===== config.mk =====
export PLATFORM = asap7
export DESIGN_NAME = hdlc_rx_channel_flat
export DESIGN_NICKNAME = d
export VERILOG_FILES = /design/src/rtl/hdlc_rx_channel_if.sv /design/src/rtl/hdlc_rx_channel.sv /design/src/flat_wrapper.sv
export SDC_FILE = /design/constraint.sdc
export NUM_CORES = 1
export LEC_CHECK = 0
export ABC_AREA = 1
export BUFFER_PORTS_ARGS = -buffer_cell BUFx2_ASAP7_75t_R
export CAP_MARGIN = 5
export CORE_UTILIZATION = 55
export CORNER = BC
export CTS_BUF_LIST = BUFx8_ASAP7_75t_R
export DETAILED_ROUTE_END_ITERATION = 6
export HOLD_SLACK_MARGIN = 6.0
export MAX_ROUTING_LAYER = M5
export PLACE_DENSITY = 0.75
export SETUP_SLACK_MARGIN = 40.0
export SYNTH_ARGS = -nofsm -noshare
export SYNTH_HDL_FRONTEND = slang
export SYNTH_SLANG_ARGS = --single-unit

===== constraint.sdc =====
# times in ps, capacitances in fF
create_clock -name Clk -period 601 [get_ports Clk]
set_input_delay 60.1 -clock Clk [delete_from_list [all_inputs] [get_ports Clk]]
set_output_delay 60.1 -clock Clk [all_outputs]
set_load 2 [all_outputs]

===== src/rtl/hdlc_rx_channel_if.sv =====
// ----------------------------------------------------------------------------
// hdlc_rx_channel_if
// Signal bundle between the serial pins and the HDLC receive channel.
//   Rx, RxEN          raw serial bit and its bit strobe
//   Rx_Data           assembled byte, valid while Rx_ValidByte=1
//   Rx_ValidByte      pulse per completed data byte
//   Rx_StartFrame     pulse with the first byte of a frame
//   Rx_EndFrame       pulse at the closing flag of a good frame
//   Rx_FlagDetect     pulse on every flag
//   Rx_AbortDetect    pulse on abort (7th consecutive one)
//   Rx_FrameError     pulse at closing flag of a misaligned frame
//   Rx_Overflow       pulse when a frame exceeds the byte limit
//   Rx_Idle           level, link idle (optional feature)
// slave  : the receive channel (consumes Rx/RxEN, drives the rest)
// master : the pin driver / frame buffer side
// ----------------------------------------------------------------------------
interface hdlc_rx_channel_if;
   logic       Rx;
   logic       RxEN;
   logic [7:0] Rx_Data;
   logic       Rx_ValidByte;
   logic       Rx_StartFrame;
   logic       Rx_EndFrame;
   logic       Rx_FlagDetect;
   logic       Rx_AbortDetect;
   logic       Rx_FrameError;
   logic       Rx_Overflow;
   logic       Rx_Idle;

   modport master (
      output Rx, RxEN,
      input  Rx_Data, Rx_ValidByte, Rx_StartFrame, Rx_EndFrame, Rx_FlagDetect,
             Rx_AbortDetect, Rx_FrameError, Rx_Overflow, Rx_Idle
   );

   modport slave (
      input  Rx, RxEN,
      output Rx_Data, Rx_ValidByte, Rx_StartFrame, Rx_EndFrame, Rx_FlagDetect,
             Rx_AbortDetect, Rx_FrameError, Rx_Overflow, Rx_Idle
   );
endinterface


===== src/rtl/hdlc_rx_channel.sv =====
// ----------------------------------------------------------------------------
// hdlc_rx_channel
// Serial receive front end of the HDLC controller: hunts for 0x7E flags,
// removes stuffed zeros, assembles LSB-first bytes and reports frame events.
// Ports:
//   Clk   system clock, all state on the rising edge
//   Rst   asynchronous active-low reset
//   bus   hdlc_rx_channel_if.slave (Rx/RxEN in, byte and event pulses out)
// Optional feature: define HDLC_RX_IDLE_DETECT_EN to enable link-idle
// detection (Rx_Idle after IDLE_ONES raw ones); otherwise Rx_Idle is 0.
// ----------------------------------------------------------------------------
module hdlc_rx_channel #(
   parameter int MAX_FRAME_BYTES = 128,
   parameter int IDLE_ONES       = 15
) (
   input  logic             Clk,
   input  logic             Rst,
   hdlc_rx_channel_if.slave bus
);
   localparam int              BC_W   = $clog2(MAX_FRAME_BYTES + 1);
   localparam logic [BC_W-1:0] BC_MAX = BC_W'(MAX_FRAME_BYTES);
   localparam logic [BC_W-1:0] BC_ONE = BC_W'(1);

   // Reject parameter values that make the counters meaningless.
   if (MAX_FRAME_BYTES < 1 || IDLE_ONES < 1) begin : g_param_check
      $error("hdlc_rx_channel: MAX_FRAME_BYTES and IDLE_ONES must be >= 1");
   end

   typedef enum logic {HUNT = 1'b0, FRAME = 1'b1} state_t;

   state_t          state_r, state_s;
   logic [2:0]      ones_r, ones_s;
   // Delay line: bit 0 is the newest sample, bit 7 the one about to leave.
   logic [7:0]      line_bit_r, line_bit_s;
   logic [7:0]      line_drop_r, line_drop_s;
   logic [7:0]      line_valid_r, line_valid_s;
   logic [7:0]      shift_r, shift_s, shift_cat_s;
   logic [2:0]      bit_cnt_r, bit_cnt_s;
   logic [BC_W-1:0] byte_cnt_r, byte_cnt_s;
   logic [7:0]      data_r, data_s;
   logic            valid_r, valid_s, start_r, start_s, end_r, end_s;
   logic            flag_r, flag_s, abort_r, abort_s, err_r, err_s, ovf_r, ovf_s;
   logic            is_drop_s, is_flag_s, is_abort_s, commit_s;

`ifdef HDLC_RX_IDLE_DETECT_EN
   localparam int                IDLE_W   = $clog2(IDLE_ONES + 1);
   localparam logic [IDLE_W-1:0] IDLE_MAX = IDLE_W'(IDLE_ONES);
   localparam logic [IDLE_W-1:0] IDLE_ONE = IDLE_W'(1);
   logic [IDLE_W-1:0] idle_cnt_r, idle_cnt_s;
   logic              idle_r, idle_s;
`endif

   // Next-state and datapath decode for one strobed bit.
   always_comb begin
      state_s      = state_r;
      ones_s       = ones_r;
      line_bit_s   = line_bit_r;
      line_drop_s  = line_drop_r;
      line_valid_s = line_valid_r;
      shift_s      = shift_r;
      bit_cnt_s    = bit_cnt_r;
      byte_cnt_s   = byte_cnt_r;
      data_s       = data_r;
      valid_s      = 1'b0;
      start_s      = 1'b0;
      end_s        = 1'b0;
      flag_s       = 1'b0;
      abort_s      = 1'b0;
      err_s        = 1'b0;
      ovf_s        = 1'b0;
      is_drop_s    = 1'b0;
      is_flag_s    = 1'b0;
      is_abort_s   = 1'b0;
      commit_s     = 1'b0;
      shift_cat_s  = {line_bit_r[7], shift_r[7:1]};
`ifdef HDLC_RX_IDLE_DETECT_EN
      idle_cnt_s   = idle_cnt_r;
      idle_s       = idle_r;
`endif
      if (bus.RxEN) begin
         // Classification uses the run length before this bit is counted.
         is_drop_s  = !bus.Rx && (ones_r == 3'd5);
         is_flag_s  = !bus.Rx && (ones_r == 3'd6);
         is_abort_s =  bus.Rx && (ones_r == 3'd6);
         if (bus.Rx) begin
            ones_s = (ones_r == 3'd7) ? 3'd7 : ones_r + 3'd1;
         end else begin
            ones_s = 3'd0;
         end
         line_bit_s   = {line_bit_r[6:0], bus.Rx};
         line_drop_s  = {line_drop_r[6:0], is_drop_s};
         line_valid_s = {line_valid_r[6:0], 1'b1};

         // The 8-deep line guarantees flag bits never reach the byte
         // assembler: they are still inside it when the flag is recognised.
         commit_s = line_valid_r[7] && !line_drop_r[7] && (state_r == FRAME);
         if (commit_s) begin
            shift_s = shift_cat_s;
            if (bit_cnt_r == 3'd7) begin
               bit_cnt_s = 3'd0;
               if (byte_cnt_r == BC_MAX) begin
                  ovf_s   = 1'b1;
                  state_s = HUNT;
               end else begin
                  byte_cnt_s = byte_cnt_r + BC_ONE;
                  data_s     = shift_cat_s;
                  valid_s    = 1'b1;
                  start_s    = (byte_cnt_r == '0);
               end
            end else begin
               bit_cnt_s = bit_cnt_r + 3'd1;
            end
         end else begin
            shift_s = shift_r;
         end

         // Flag/abort act on the counters as already updated by the commit.
         case ({is_flag_s, is_abort_s})
            2'b10: begin
               line_valid_s = 8'h00;
               flag_s       = 1'b1;
               if (state_s == FRAME && byte_cnt_s != '0) begin
                  end_s = (bit_cnt_s == 3'd0);
                  err_s = (bit_cnt_s != 3'd0);
               end else begin
                  end_s = 1'b0;
               end
               state_s    = FRAME;
               bit_cnt_s  = 3'd0;
               byte_cnt_s = '0;
            end
            2'b01: begin
               line_valid_s = 8'h00;
               abort_s      = 1'b1;
               state_s      = HUNT;
               bit_cnt_s    = 3'd0;
               byte_cnt_s   = '0;
            end
            default: begin
               commit_s = commit_s;
            end
         endcase

`ifdef HDLC_RX_IDLE_DETECT_EN
         if (bus.Rx) begin
            idle_cnt_s = (idle_cnt_r == IDLE_MAX) ? IDLE_MAX : idle_cnt_r + IDLE_ONE;
            idle_s     = (idle_cnt_s == IDLE_MAX);
         end else begin
            idle_cnt_s = '0;
            idle_s     = 1'b0;
         end
         if (idle_s) begin
            state_s = HUNT;
         end else begin
            idle_cnt_s = idle_cnt_s;
         end
`endif
      end else begin
         ones_s = ones_r;
      end
   end

   // HUNT/FRAME state register.
   always_ff @(posedge Clk or negedge Rst) begin
      if (!Rst) begin
         state_r <= HUNT;
      end else begin
         state_r <= state_s;
      end
   end

   // Datapath registers and registered event outputs.
   always_ff @(posedge Clk or negedge Rst) begin
      if (!Rst) begin
         ones_r       <= 3'd0;
         line_bit_r   <= 8'h00;
         line_drop_r  <= 8'h00;
         line_valid_r <= 8'h00;
         shift_r      <= 8'h00;
         bit_cnt_r    <= 3'd0;
         byte_cnt_r   <= '0;
         data_r       <= 8'h00;
         valid_r      <= 1'b0;
         start_r      <= 1'b0;
         end_r        <= 1'b0;
         flag_r       <= 1'b0;
         abort_r      <= 1'b0;
         err_r        <= 1'b0;
         ovf_r        <= 1'b0;
      end else begin
         ones_r       <= ones_s;
         line_bit_r   <= line_bit_s;
         line_drop_r  <= line_drop_s;
         line_valid_r <= line_valid_s;
         shift_r      <= shift_s;
         bit_cnt_r    <= bit_cnt_s;
         byte_cnt_r   <= byte_cnt_s;
         data_r       <= data_s;
         valid_r      <= valid_s;
         start_r      <= start_s;
         end_r        <= end_s;
         flag_r       <= flag_s;
         abort_r      <= abort_s;
         err_r        <= err_s;
         ovf_r        <= ovf_s;
      end
   end

`ifdef HDLC_RX_IDLE_DETECT_EN
   // Raw-ones run counter and idle level.
   always_ff @(posedge Clk or negedge Rst) begin
      if (!Rst) begin
         idle_cnt_r <= '0;
         idle_r     <= 1'b0;
      end else begin
         idle_cnt_r <= idle_cnt_s;
         idle_r     <= idle_s;
      end
   end
   assign bus.Rx_Idle = idle_r;
`else
   assign bus.Rx_Idle = 1'b0;
`endif

   assign bus.Rx_Data        = data_r;
   assign bus.Rx_ValidByte   = valid_r;
   assign bus.Rx_StartFrame  = start_r;
   assign bus.Rx_EndFrame    = end_r;
   assign bus.Rx_FlagDetect  = flag_r;
   assign bus.Rx_AbortDetect = abort_r;
   assign bus.Rx_FrameError  = err_r;
   assign bus.Rx_Overflow    = ovf_r;
endmodule

===== src/flat_wrapper.sv =====
// flat-port wrapper written by rule: the top's interface ports become plain ports
module hdlc_rx_channel_flat 
#(
   parameter int MAX_FRAME_BYTES = 128,
   parameter int IDLE_ONES       = 15
)
  (Clk, Rst, bus_Rx, bus_RxEN, bus_Rx_Data, bus_Rx_ValidByte, bus_Rx_StartFrame, bus_Rx_EndFrame, bus_Rx_FlagDetect, bus_Rx_AbortDetect, bus_Rx_FrameError, bus_Rx_Overflow, bus_Rx_Idle);
  hdlc_rx_channel_if bus_i ();
  input  logic Clk;
  input  logic Rst;
  input wire logic [$bits(bus_i.Rx)-1:0] bus_Rx;
  input wire logic [$bits(bus_i.RxEN)-1:0] bus_RxEN;
  output wire logic [$bits(bus_i.Rx_Data)-1:0] bus_Rx_Data;
  output wire logic [$bits(bus_i.Rx_ValidByte)-1:0] bus_Rx_ValidByte;
  output wire logic [$bits(bus_i.Rx_StartFrame)-1:0] bus_Rx_StartFrame;
  output wire logic [$bits(bus_i.Rx_EndFrame)-1:0] bus_Rx_EndFrame;
  output wire logic [$bits(bus_i.Rx_FlagDetect)-1:0] bus_Rx_FlagDetect;
  output wire logic [$bits(bus_i.Rx_AbortDetect)-1:0] bus_Rx_AbortDetect;
  output wire logic [$bits(bus_i.Rx_FrameError)-1:0] bus_Rx_FrameError;
  output wire logic [$bits(bus_i.Rx_Overflow)-1:0] bus_Rx_Overflow;
  output wire logic [$bits(bus_i.Rx_Idle)-1:0] bus_Rx_Idle;
  assign bus_i.Rx = bus_Rx;
  assign bus_i.RxEN = bus_RxEN;
  assign bus_Rx_Data = bus_i.Rx_Data;
  assign bus_Rx_ValidByte = bus_i.Rx_ValidByte;
  assign bus_Rx_StartFrame = bus_i.Rx_StartFrame;
  assign bus_Rx_EndFrame = bus_i.Rx_EndFrame;
  assign bus_Rx_FlagDetect = bus_i.Rx_FlagDetect;
  assign bus_Rx_AbortDetect = bus_i.Rx_AbortDetect;
  assign bus_Rx_FrameError = bus_i.Rx_FrameError;
  assign bus_Rx_Overflow = bus_i.Rx_Overflow;
  assign bus_Rx_Idle = bus_i.Rx_Idle;
  hdlc_rx_channel #(.MAX_FRAME_BYTES(MAX_FRAME_BYTES), .IDLE_ONES(IDLE_ONES)) u_core (.Clk(Clk), .Rst(Rst), .bus(bus_i));
endmodule

Yosys cells after proc, flatten, opt, wreduce, memory -nomap -nowiden

Cells that the tools add are included.

Register bits after elaboration: 62
Input bits: 4
Logic and storage cells: 81

$add $sub $neg: 3
Eq/ne operators: 7
Muxes and demuxes: 39
Bitwise logic cells: 1
Reduce and logical (&&, ||, !) cells: 15

Operators with widths:

| kind                                                | count |
|---|---|
| two-way mux 8 bit                                   | 6 |
| two-way mux 1 bit                                   | 26 |
| two-way mux 3 bit                                   | 6 |
| equality test 3 bit, second input constant          | 4 |
| adder 8 x 1 -> 8 bit, second input constant         | 1 |
| equality test 8 bit, second input constant          | 1 |
| zero test 8 bit                                     | 1 |
| nonzero test 8 bit                                  | 1 |
| adder 3 x 1 -> 3 bit, second input constant         | 2 |
| logical AND 1 bit                                   | 6 |
| AND reduction 4 bit                                 | 1 |
| zero test 3 bit                                     | 1 |
| nonzero test 3 bit                                  | 1 |
| equality test 2 x 1 -> 1 bit, second input constant | 1 |
| equality test 2 bit, second input constant          | 1 |
| zero test 1 bit                                     | 2 |
| case mux 1 bit (2 select lines)                     | 1 |
| AND reduction 2 bit                                 | 1 |
| OR reduction 2 bit                                  | 1 |
| NOT 1 bit                                           | 1 |

Depth between registers and ports, before layout

Gate-level depths: netlist of run 1.

Depth in word-level cells: 10
Depth in mapped cells: 11

Worst setup path before layout of run 1

No wires, ideal clock.

Path type: register to register
Start point: reg u_core.line_drop_r[7]
End point: reg u_core.end_r, in the netlist u_core.bus.Rx_EndFrame
Setup time: 15.0 ps
Arrival time: 183.2 ps
Data required time: 586.0 ps
Path slack: 402.8 ps
Stages on the path, launching flop included: 9
Period minus slack after synthesis: 198.2 ps
Path through: DFFASRHQNx1 -> INVx3 -> NOR3x2 -> NAND2x2 -> NOR3x2 -> XOR2x2 -> NAND3x1 -> OAI21x1 -> NOR2x1

Longest elaborated chain between the ends: 10
Elaborated cells on any way between the ends: 15
Those cells by class: 9 x mux; 6 x reduce/logical

RTL lines:

| item                               | line                   | text |
|---|---|---|
| start, declared                    | hdlc_rx_channel.sv:35  | `logic [7:0] line_drop_r, line_drop_s;` |
| start signal, assigned             | hdlc_rx_channel.sv:193 | `line_drop_r <= line_drop_s;` |
| zero test 1 bit (*)                | hdlc_rx_channel.sv:96  | `commit_s = line_valid_r[7] && !line_drop_r[7] && (state_r == FRAME);` |
| logical AND 1 bit (*) (2 in a row) | hdlc_rx_channel.sv:96  |  |
| two-way mux 8 bit                  | hdlc_rx_channel.sv:97  | `if (commit_s) begin` |
| two-way mux 8 bit                  | hdlc_rx_channel.sv:80  | `if (bus.RxEN) begin` |
| nonzero test 8 bit                 | hdlc_rx_channel.sv:122 | `if (state_s == FRAME && byte_cnt_s != '0) begin` |
| logical AND 1 bit                  | hdlc_rx_channel.sv:122 |  |
| two-way mux 1 bit (*)              | hdlc_rx_channel.sv:122 |  |
| two-way mux 1 bit (*)              | hdlc_rx_channel.sv:118 | `case ({is_flag_s, is_abort_s})` |
| two-way mux 1 bit (*)              | hdlc_rx_channel.sv:80  |  |
| net u_core.end_s                   | hdlc_rx_channel.sv:41  | `logic valid_r, valid_s, start_r, start_s, end_r, end_s;` |
| end signal, assigned               | hdlc_rx_channel.sv:201 | `end_r <= end_s;` |
| end, declared                      | hdlc_rx_channel.sv:41  |  |

Mark *: on every way through the listed nets, which the timed path passes. The rest lies on a longest branch. The select of a mux whose other input is x is not followed.
A chain may end at the register's enable or synchronous reset.

==> results of run 1 <==
per-layer routing:
metal	vias up	wire, um
M5	0	19
M2	1477	253
M3	102	311
M1	1023	-
M6	0	0
M4	20	51
M7	-	0
final cells by class:
| class | instances | area [sq um] | share of cell area [%] |
|---|---|---|---|
| Clock buffer | 11 | 1.925 | 3.718 |
| Inverter | 58 | 2.581 | 4.986 |
| Tap cell | 66 | 1.925 | 3.718 |
| Clock inverter | 4 | 0.2916 | 0.5634 |
| Sequential cell | 61 | 23.12 | 44.68 |
| Timing Repair Buffer | 18 | 1.312 | 2.535 |
| Multi-Input combinational cell | 162 | 17.89 | 34.56 |
| Tie cell | 62 | 2.712 | 5.239 |
synth_stat cells, drive strengths merged, types with 2 or more instances:
master / instances
AO21: 26
NOR3: 3
XOR2: 4
AO32: 7
INV: 58
NAND2: 22
AO22: 12
AND2: 10
NOR2: 38
OAI21: 9
AOI21: 11
DFFASRHQN: 61
BUF: 11
NAND3: 7
AND3: 4
OA21: 2
OAI22: 2
sequential cells by signal (all words and copies together) (netlist names), 3 cells and up:
name                 count
u_core.bit_cnt_r         3
u_core.bus.Rx_Data       8
u_core.byte_cnt_r        8
u_core.line_bit_r        8
u_core.line_drop_r       8
u_core.line_valid_r      8
u_core.ones_r            3
u_core.shift_r           7
per-stage QoR:
step / area (sq um) / std cells / worst slack [ps]
5_1_grt: 51.76 / 442 / 299.1
4_1_cts: 51.76 / 442 / 315.7
6_report: 51.76 / 442 / 309.9
3_3_place_gp: 49.54 / 427 / 279.7
3_5_place_dp: 49.54 / 427 / 276.1
2_1_floorplan: 47.25 / 354 / 402.8
logic make-up (layout without fill, tap and decap cells):
| family | count (synthesis) | after routing | synth area share (%) |
|---|---|---|---|
| AO/OA/AOI/OAI | 71 | 71 | 17.48 |
| buffers and inverters | 69 | 91 | 7.906 |
| other | 2 | 62 | 0.1960 |
| flip-flops | 61 | 61 | 51.81 |
| AND/OR/NAND/NOR | 87 | 87 | 21.17 |
| XOR/XNOR | 4 | 4 | 1.437 |
worst max path at each step:
stage,start,endpoint,slack (ps),cells after the start
final,bus_RxEN,u_core.state_r,310,5
after CTS,bus_RxEN,u_core.bus.Rx_EndFrame,316,8
after global routing,bus_RxEN,u_core.state_r,299,5
after global placement,bus_RxEN,u_core.bus.Rx_EndFrame,280,8
after floorplan,u_core.line_drop_r[7],u_core.bus.Rx_EndFrame,403,8
after detailed placement,bus_RxEN,u_core.bus.Rx_EndFrame,276,8
power by group:
| part | total [W] | internal [W] | switching [W] |
|---|---|---|---|
| combinational | 0.0000500 | 0.0000202 | 0.0000297 |
| sequential | 0.000142 | 0.000128 | 0.0000146 |
| clock | 0.000144 | 0.0000854 | 0.0000582 |
worst max-delay path, stage by stage:
cell and delay, ps:
BUFx2 35, INVx1 91, AO21x1 41, INVx1 40, AO221x1 31
==> results.toml, run 1 <==
[worst_setup_path]
ff2ff_path_depth = 8
cp_max_fo = 38
critPathCaptureType = "flip-flop"
worstPathRequired_ps = 625
crit_arrival_ps = 315
criticalPathCategory = "primary input to flip-flop"
r2r-end = "u_core.bus.Rx_Data[7]"
r2r-start = "u_core.bit_cnt_r[1]"
start_kind = "primary input"
rrSetupSlack_ps = 378

[power_and_ir_drop]
ir_drop_uv = 2251
power_w = 0.0003360
power.static_leakage_nw = 21.53
p_per_area_nw_per_um2 = 6492

[floorplanning]
die-area_sq_um = 121.2
num_rows = 33
core_sq_um = 79.87
initial_core_util_pct = 55.88
io_pins = 20
die_h_um = 11.01
die_width_um = 11.01

[sta]
max_freq_mhz = 3435
max_slew_margin_pct = 32.09
min_period_ps = 291.1
hold_viol = 0
rsz0062_at_grt = "false"
fin_crit_sh_pct = 48.43
tightest_slew_ps = 217.3
skew_ps = 2.124
final.setup.tns_ps = 0
setup_violations = 0
final_max_slew_viol_count = 0
whs_ps = 37.89

[cts]
cts_sinks = 61
cts-root-buf = "BUFx8"
cts_buffer_depth = 2
cts_setup_buffers = 0
clkLatencyLatePin_ps = 39
htree_levels = 3
cts_tree = "done"
cts_made_buffers = 9
holdBufCountCts = 0
clkTransAtPathRegs_ps = 11
cts-resized-gates = 0

[routing]
ant_nets = 0
vias = 2622
drtIter0Drc = 73
first_pass_iters = 3
remaining_drc_errors = 0
routedWlPerCell_um = 1.437
avgViaCountPerCell = 5.932
wl_um = 635

[global_routing]
track_usage_pct = 9.185
grt_pass1_wl_um = 1113
grt_util_m3_pct = 13.23
grt_remaining_overflow = 0
m2_usage_pct = 16.33
grt_pass1_vias = 2448
grt_max_degree = 62
busiest_layer = "M2"
gr-usage-m4_pct = 2.743

[logic_synthesis]
synth_top_area_share_pct = 51.81
ys_async_sr_fraction_pct = 100.0
synthTopCellsByArea = "DFFASRHQNx1, NOR2x1, INVx1"
synth_flop_cell = "DFFASRHQNx1"
ys_ff_latch = 61
syn_area_sq_um = 44.63
yosysTopAreaCell = "DFFASRHQNx1"
synth.avg_cell_area_sq_um = 0.1518
synth_cells = 294
ys_seq_area_share_pct = 51.81
ys.warnings.count = 1
synth_cell_type_count = 31

[placed_design]
hpwl_um = 447.5
routabilityCongestion = 0.5450
numPortBuffers = 18

[worst_hold_path]
hp-class = "flip-flop to flip-flop"
holdPathStages = 1
min-delay-start = "u_core.line_bit_r[3]"
min_to = "u_core.line_bit_r[3]"

[final_layout]
most-common-layout-cells = "DFFASRHQNx1, TIEHIx1, INVx1"
antenna_cells = 0
syn_to_final_growth_pct = 15.98
drive_gt1_share_pct = 18.09
nFillCells = 429
utilization_pct = 64.80
nets = 376

[run_status]
status = "finished, final reports clean"

[run]
maxCapViolations = 0
No activity file was read; power rests on OpenSTA's default activity.
==> run 2: changes to the inputs <==
--- a/config.mk
+++ b/config.mk
@@ -14,7 +14,7 @@
 export DETAILED_ROUTE_END_ITERATION = 6
 export HOLD_SLACK_MARGIN = 6.0
 export MAX_ROUTING_LAYER = M5
-export PLACE_DENSITY = 0.75
+export PLACE_DENSITY = 0.78
 export SETUP_SLACK_MARGIN = 40.0
 export SYNTH_ARGS = -nofsm -noshare
 export SYNTH_HDL_FRONTEND = slang
==> constraint.sdc (replaced) <==
# times in ps, capacitances in fF
create_clock -name Clk -period 250 [get_ports Clk]
set_input_delay 25 -clock Clk [delete_from_list [all_inputs] [get_ports Clk]]
set_output_delay 25 -clock Clk [all_outputs]
set_load 2 [all_outputs]
==> run 2 against run 1 <==
Effect of this change:
- sequential power up 140%
- total power up 140%
- clock skew down 0.19 ps
- sequential cell count unchanged
- final cell count up 4.5%
- worst setup slack worse by 260 ps
- first-iteration DRC count down 6.8%
- clock power up 130%
==> results.toml, run 2 (same netlist as run 1, synthesis figures left out) <==
[sta]
max_freq_mhz = 4947
final_max_slew_viol_count = 0
setup_violations = 0
max_slew_margin_pct = 62.14
skew_ps = 1.933
tightest_slew_ps = 121.2
fin_crit_sh_pct = 80.85
min_period_ps = 202.1
hold_viol = 0
whs_ps = 4.929
final.setup.tns_ps = 0
rsz0062_at_grt = "false"

[floorplanning]
io_pins = 20
initial_core_util_pct = 55.88
num_rows = 33
core_sq_um = 79.87
die-area_sq_um = 121.2
die_h_um = 11.01
die_width_um = 11.01

[global_routing]
grt_remaining_overflow = 0
track_usage_pct = 9.998
grt_pass1_wl_um = 1200
grt_pass1_vias = 2631
grt_max_degree = 38

[power_and_ir_drop]
power.static_leakage_nw = 24.01
power_w = 0.0008057
p_per_area_nw_per_um2 = 15020
ir_drop_uv = 3839

[cts]
clkLatencyLatePin_ps = 39
cts_tree = "done"
cts-root-buf = "BUFx8"
cts_made_buffers = 9
cts_sinks = 61
holdBufCountCts = 0
htree_levels = 3
clkTransAtPathRegs_ps = 11
cts_buffer_depth = 2

[routing]
ant_nets = 0
remaining_drc_errors = 0
avgViaCountPerCell = 5.994
first_pass_iters = 3
vias = 2769
routedWlPerCell_um = 1.530
drtIter0Drc = 68
wl_um = 707

[final_layout]
nFillCells = 404
antenna_cells = 0
drive_gt1_share_pct = 22.73
most-common-layout-cells = "DFFASRHQNx1, TIEHIx1, INVx1"
finalInstanceArea_sq_um = 53.65
nets = 395
syn_to_final_growth_pct = 20.22

[worst_setup_path]
critPathCaptureType = "flip-flop"
criticalPathCategory = "flip-flop to flip-flop"
cp_max_fo = 3
crit_arrival_ps = 228
rrSetupSlack_ps = 48
worstPathRequired_ps = 275
start_kind = "flip-flop"

[worst_hold_path]
hp-class = "primary input to async pin"

[run]
maxCapViolations = 0

[placed_design]
routabilityCongestion = 0.5631
hpwl_um = 489.1
numPortBuffers = 18
detailed_place.area_sq_um = 49.86

[run_status]
status = "finished, final reports clean"
==> run 2: cell count changes in the layout (fill, tap and decap cells not counted) <==
| cell | before | now |
|---|---|---|
| BUFx8 | 11 | 9 |
| INVx4 | 2 | 0 |
| BUFx6f | 0 | 5 |
| NAND2x2 | 2 | 3 |
| INVx1 | 57 | 56 |
| NAND2x1 | 20 | 19 |
| INVx5 | 0 | 2 |
| INVx3 | 2 | 3 |
| BUFx3 | 0 | 14 |
| INVx2 | 1 | 4 |
==> run 2: layout make-up <==
| cell class | instances | area [sq um] | area share (%) |
|---|---|---|---|
| Multi-Input combinational cell | 162 | 17.95 | 33.45 |
| Inverter | 58 | 2.595 | 4.837 |
| Clock inverter | 7 | 0.5103 | 0.9511 |
| Sequential cell | 61 | 23.12 | 43.10 |
| Clock buffer | 9 | 1.575 | 2.935 |
| Tie cell | 62 | 2.712 | 5.054 |
| Timing Repair Buffer | 37 | 3.266 | 6.087 |
| Tap cell | 66 | 1.925 | 3.587 |
==> run 2: power by group <==
part           internal [W]  switching (W)  leakage, nW
Combinational     0.0000611      0.0000813         15.6
Clock              0.000176       0.000151         1.71
Sequential         0.000307      0.0000297         6.69
==> run 2: worst paths after layout <==
kind / from / to / cells past startpoint
setup / recovery: u_core.byte_cnt_r[2] / u_core.bus.Rx_EndFrame / 10
hold / removal: Rst / u_core.bus.Rx_EndFrame / 1
setup reg to reg: u_core.byte_cnt_r[2] / u_core.bus.Rx_EndFrame / 10
hold reg to reg: u_core.line_drop_r[4] / u_core.line_drop_r[4] / 1
max in group asynchronous: Rst / u_core.state_r / 2
min in group Clk: bus_Rx / u_core.ones_r[2] / 3
==> run 2: critical path: stages, from the launching register on <==
cell and delay, ps:
DFFASRHQNx1 51, INVx1 25, NAND2x2 21, NOR2x2 13, NAND2x1 17, NAND2x1 9
NAND2x1 11, NOR2x1 9, NAND2x1 11, OAI21x1 12, NOR2x1 9
==> run 2: repair_timing <==
item	in CTS	in global routing
gates resized for setup	0	2
hold endpoints to repair	0	0
pin swaps	0	1
endpoints found under the setup margin	4	8
cloned	0	0
setup buffers	8	8
==> run 2: metrics by stage <==
step | setup WS (ps) | instances | util [%]
floorplan | 51.81 | 354 | -
global placement | 38.63 | 430 | 62.43
detailed placement | 36.93 | 430 | 62.43
CTS | 41.38 | 454 | 66.21
global route | 41.44 | 462 | 67.18
finish | 47.87 | 462 | 67.18
==> run 2: metal layers <==
layer	vias to the layer above	track usage, %	routed length [um]
M7	-	-	0
M6	0	-	0
M3	126	15.72	377
M1	1061	-	-
M2	1561	16.74	260
M4	21	2.280	51
M5	0	2.816	17
==> run 3: changes to the inputs <==
==> constraint.sdc (replaced) <==
# times in ps, capacitances in fF
create_clock -name Clk -period 170 [get_ports Clk]
set_input_delay 17 -clock Clk [delete_from_list [all_inputs] [get_ports Clk]]
set_output_delay 17 -clock Clk [all_outputs]
set_load 2 [all_outputs]
==> run 3 against run 2 <==
Effect of this change:
- the flow now finishes with violations (setup timing)
- sequential share of layout area shrank 3.5 points
- highest routed layer unchanged
- core utilization grew 5.9 points
- largest cell class unchanged
- global-route usage grew 0.60 points
- combinational power grew 90%
- register-to-register slack lost 73 ps
- sequential cell count is the same
- clock skew grew 1.3 ps
- worst hold slack gained 6.7 ps
- first-iteration DRC count grew 25%
- clock power grew 46%
==> results.toml, run 3 (same netlist as run 1, synthesis figures left out) <==
[cts]
cts-root-buf = "BUFx8"
clkTransAtPathRegs_ps = 11
cts_sinks = 61
cts_tree = "done"
cts_made_buffers = 9
cts_buffer_depth = 2
htree_levels = 3
clkLatencyLatePin_ps = 41

[sta]
min_period_ps = 195.0
max_slew_margin_pct = 83.53
final_max_slew_viol_count = 0
skew_ps = 3.199
rsz0062_at_grt = "true"
hold_viol = 0
max_freq_mhz = 5128
tightest_slew_ps = 52.71
fin_crit_sh_pct = 114.7
fin_ws_ps = -25.02
setup_violations = 18

[routing]
wl_um = 761
routedWlPerCell_um = 1.516
ant_nets = 0
remaining_drc_errors = 0
first_pass_iters = 3
avgViaCountPerCell = 5.843
vias = 2933
drtIter0Drc = 85

[placed_design]
hpwl_um = 508.7
numPortBuffers = 18
routabilityCongestion = 0.6001
placedCellCount = 464

[power_and_ir_drop]
ir_drop_uv = 7427
pwr-share-clk_pct = 38.5
seqPwrFrac_pct = 39.8
pwr-share-comb_pct = 21.7
switching_power_w = 0.0004092
p_int_w = 0.0008353
power.static_leakage_nw = 29.80
p_per_area_nw_per_um2 = 21330
p_sw_share_pct = 32.88
power_w = 0.001244

[final_layout]
antenna_cells = 0
drive_gt1_share_pct = 35.55
final_cell_count_no_fill = 502
syn_to_final_growth_pct = 30.71
most-common-layout-cells = "DFFASRHQNx1, TIEHIx1, INVx1"
nets = 435

[run]
maxCapViolations = 0

[floorplanning]
core_sq_um = 79.87
num_rows = 33
die_h_um = 11.01
io_pins = 20
initial_core_util_pct = 55.88
die_width_um = 11.01
die-area_sq_um = 121.2

[global_routing]
grt_pass1_vias = 2803
track_usage_pct = 10.60
grt_remaining_overflow = 0
grt_pass1_wl_um = 1284
grt_max_degree = 29

[worst_hold_path]
hp-class = "primary input to flip-flop"

[run_status]
status = "complete, but fails checks"
failed_checks = "setup timing"

[worst_setup_path]
critPathCaptureType = "flip-flop"
worstPathRequired_ps = 196
start_kind = "flip-flop"
cp_max_fo = 6
criticalPathCategory = "flip-flop to flip-flop"
crit_arrival_ps = 221
-- run 3: cell count changes in the layout (fill, tap and decap cells not counted), moves of 7 or more --
| cell | change |
|---|---|
| NOR2x2 | +10 |
| AO22x1 | -7 |
| BUFx3 | +31 |
| NOR2x1 | -10 |
| AO22x2 | +7 |
-- run 3: final timing paths --
kind	slack [ps]	depth (start not counted)	from	to
worst max-delay path	-25	8	u_core.line_drop_r[7]	u_core.bus.Rx_EndFrame
worst min register to register	39	1	u_core.line_bit_r[3]	u_core.line_bit_r[3]
worst min-delay path	12	3	bus_RxEN	u_core.ones_r[1]
max in group asynchronous	134	4	Rst	u_core.bus.Rx_Data[6]
min in group asynchronous	13	4	Rst	u_core.shift_r[5]
worst max register to register	-25	8	u_core.line_drop_r[7]	u_core.bus.Rx_EndFrame
-- run 3: final cells by class --
type,count,area (sq um)
clock buffer,9,1.575
timing repair buffer,75,6.823
multi-input combinational,162,18.82
sequential,61,23.12
inverter,58,2.726
clock inverter,7,0.4957
tap,66,1.925
timing repair inverter,2,0.1312
fill,391,21.53
tie,62,2.712
-- run 3: power by group through the flow --
stage                     clock (W)  combinational [W]  sequential (W)
after floorplan                   0           0.000154        0.000507
after global placement            0           0.000235        0.000498
after detailed placement          0           0.000238        0.000499
after CTS                  0.000480           0.000257        0.000491
after global routing       0.000499           0.000281        0.000498
final                      0.000479           0.000270        0.000496
-- run 3: critical path, cell delays in order (launching register included) --
cell and delay [ps]:
DFFASRHQNx1 53, INVx3 12, NOR3x2 16, NAND2x2 24, NOR3x2 15, XOR2x2 25
NAND3x1 12, OAI21x1 12, NOR2x1 9
-- run 3: what timing repair did --
item,4_1_cts,5_1_grt
pin swaps,13,13
endpoints found under the setup margin,41,43
setup buffers,7,7
hold buffers,4,0
cloned,4,0
gates resized for setup,20,16
endpoints found under the hold margin,18,0
-- run 3: routing by layer --
layer  vias to the layer above  track usage (%)  share of wire, %  wire length, um
M1                        1143                -                 -                -
M2                        1648            18.72                38              289
M3                         127            16.40                53              400
M4                          15            2.082               7.4               56
M5                           0            2.610               1.8               14
M6                           0                -                 0                0
M7                           -                -                 0                0
-- run 3: stage by stage --
stage | TNS [ps] | cell area (sq um) | setup slack (ps) | hold slack (ps) | util (%)
2_1_floorplan | -257.3 | 47.53 | -27.85 | 0.09650 | -
3_3_place_gp | -144.1 | 53.22 | -21.37 | 24.78 | 66.63
3_5_place_dp | -165.8 | 53.22 | -22.85 | 24.80 | 66.63
4_1_cts | -200.1 | 56.99 | -23.14 | 11.89 | 71.36
5_1_grt | -295.4 | 58.33 | -32.03 | 11.86 | 73.04
6_report | -186.8 | 58.33 | -25.02 | 11.65 | 73.04
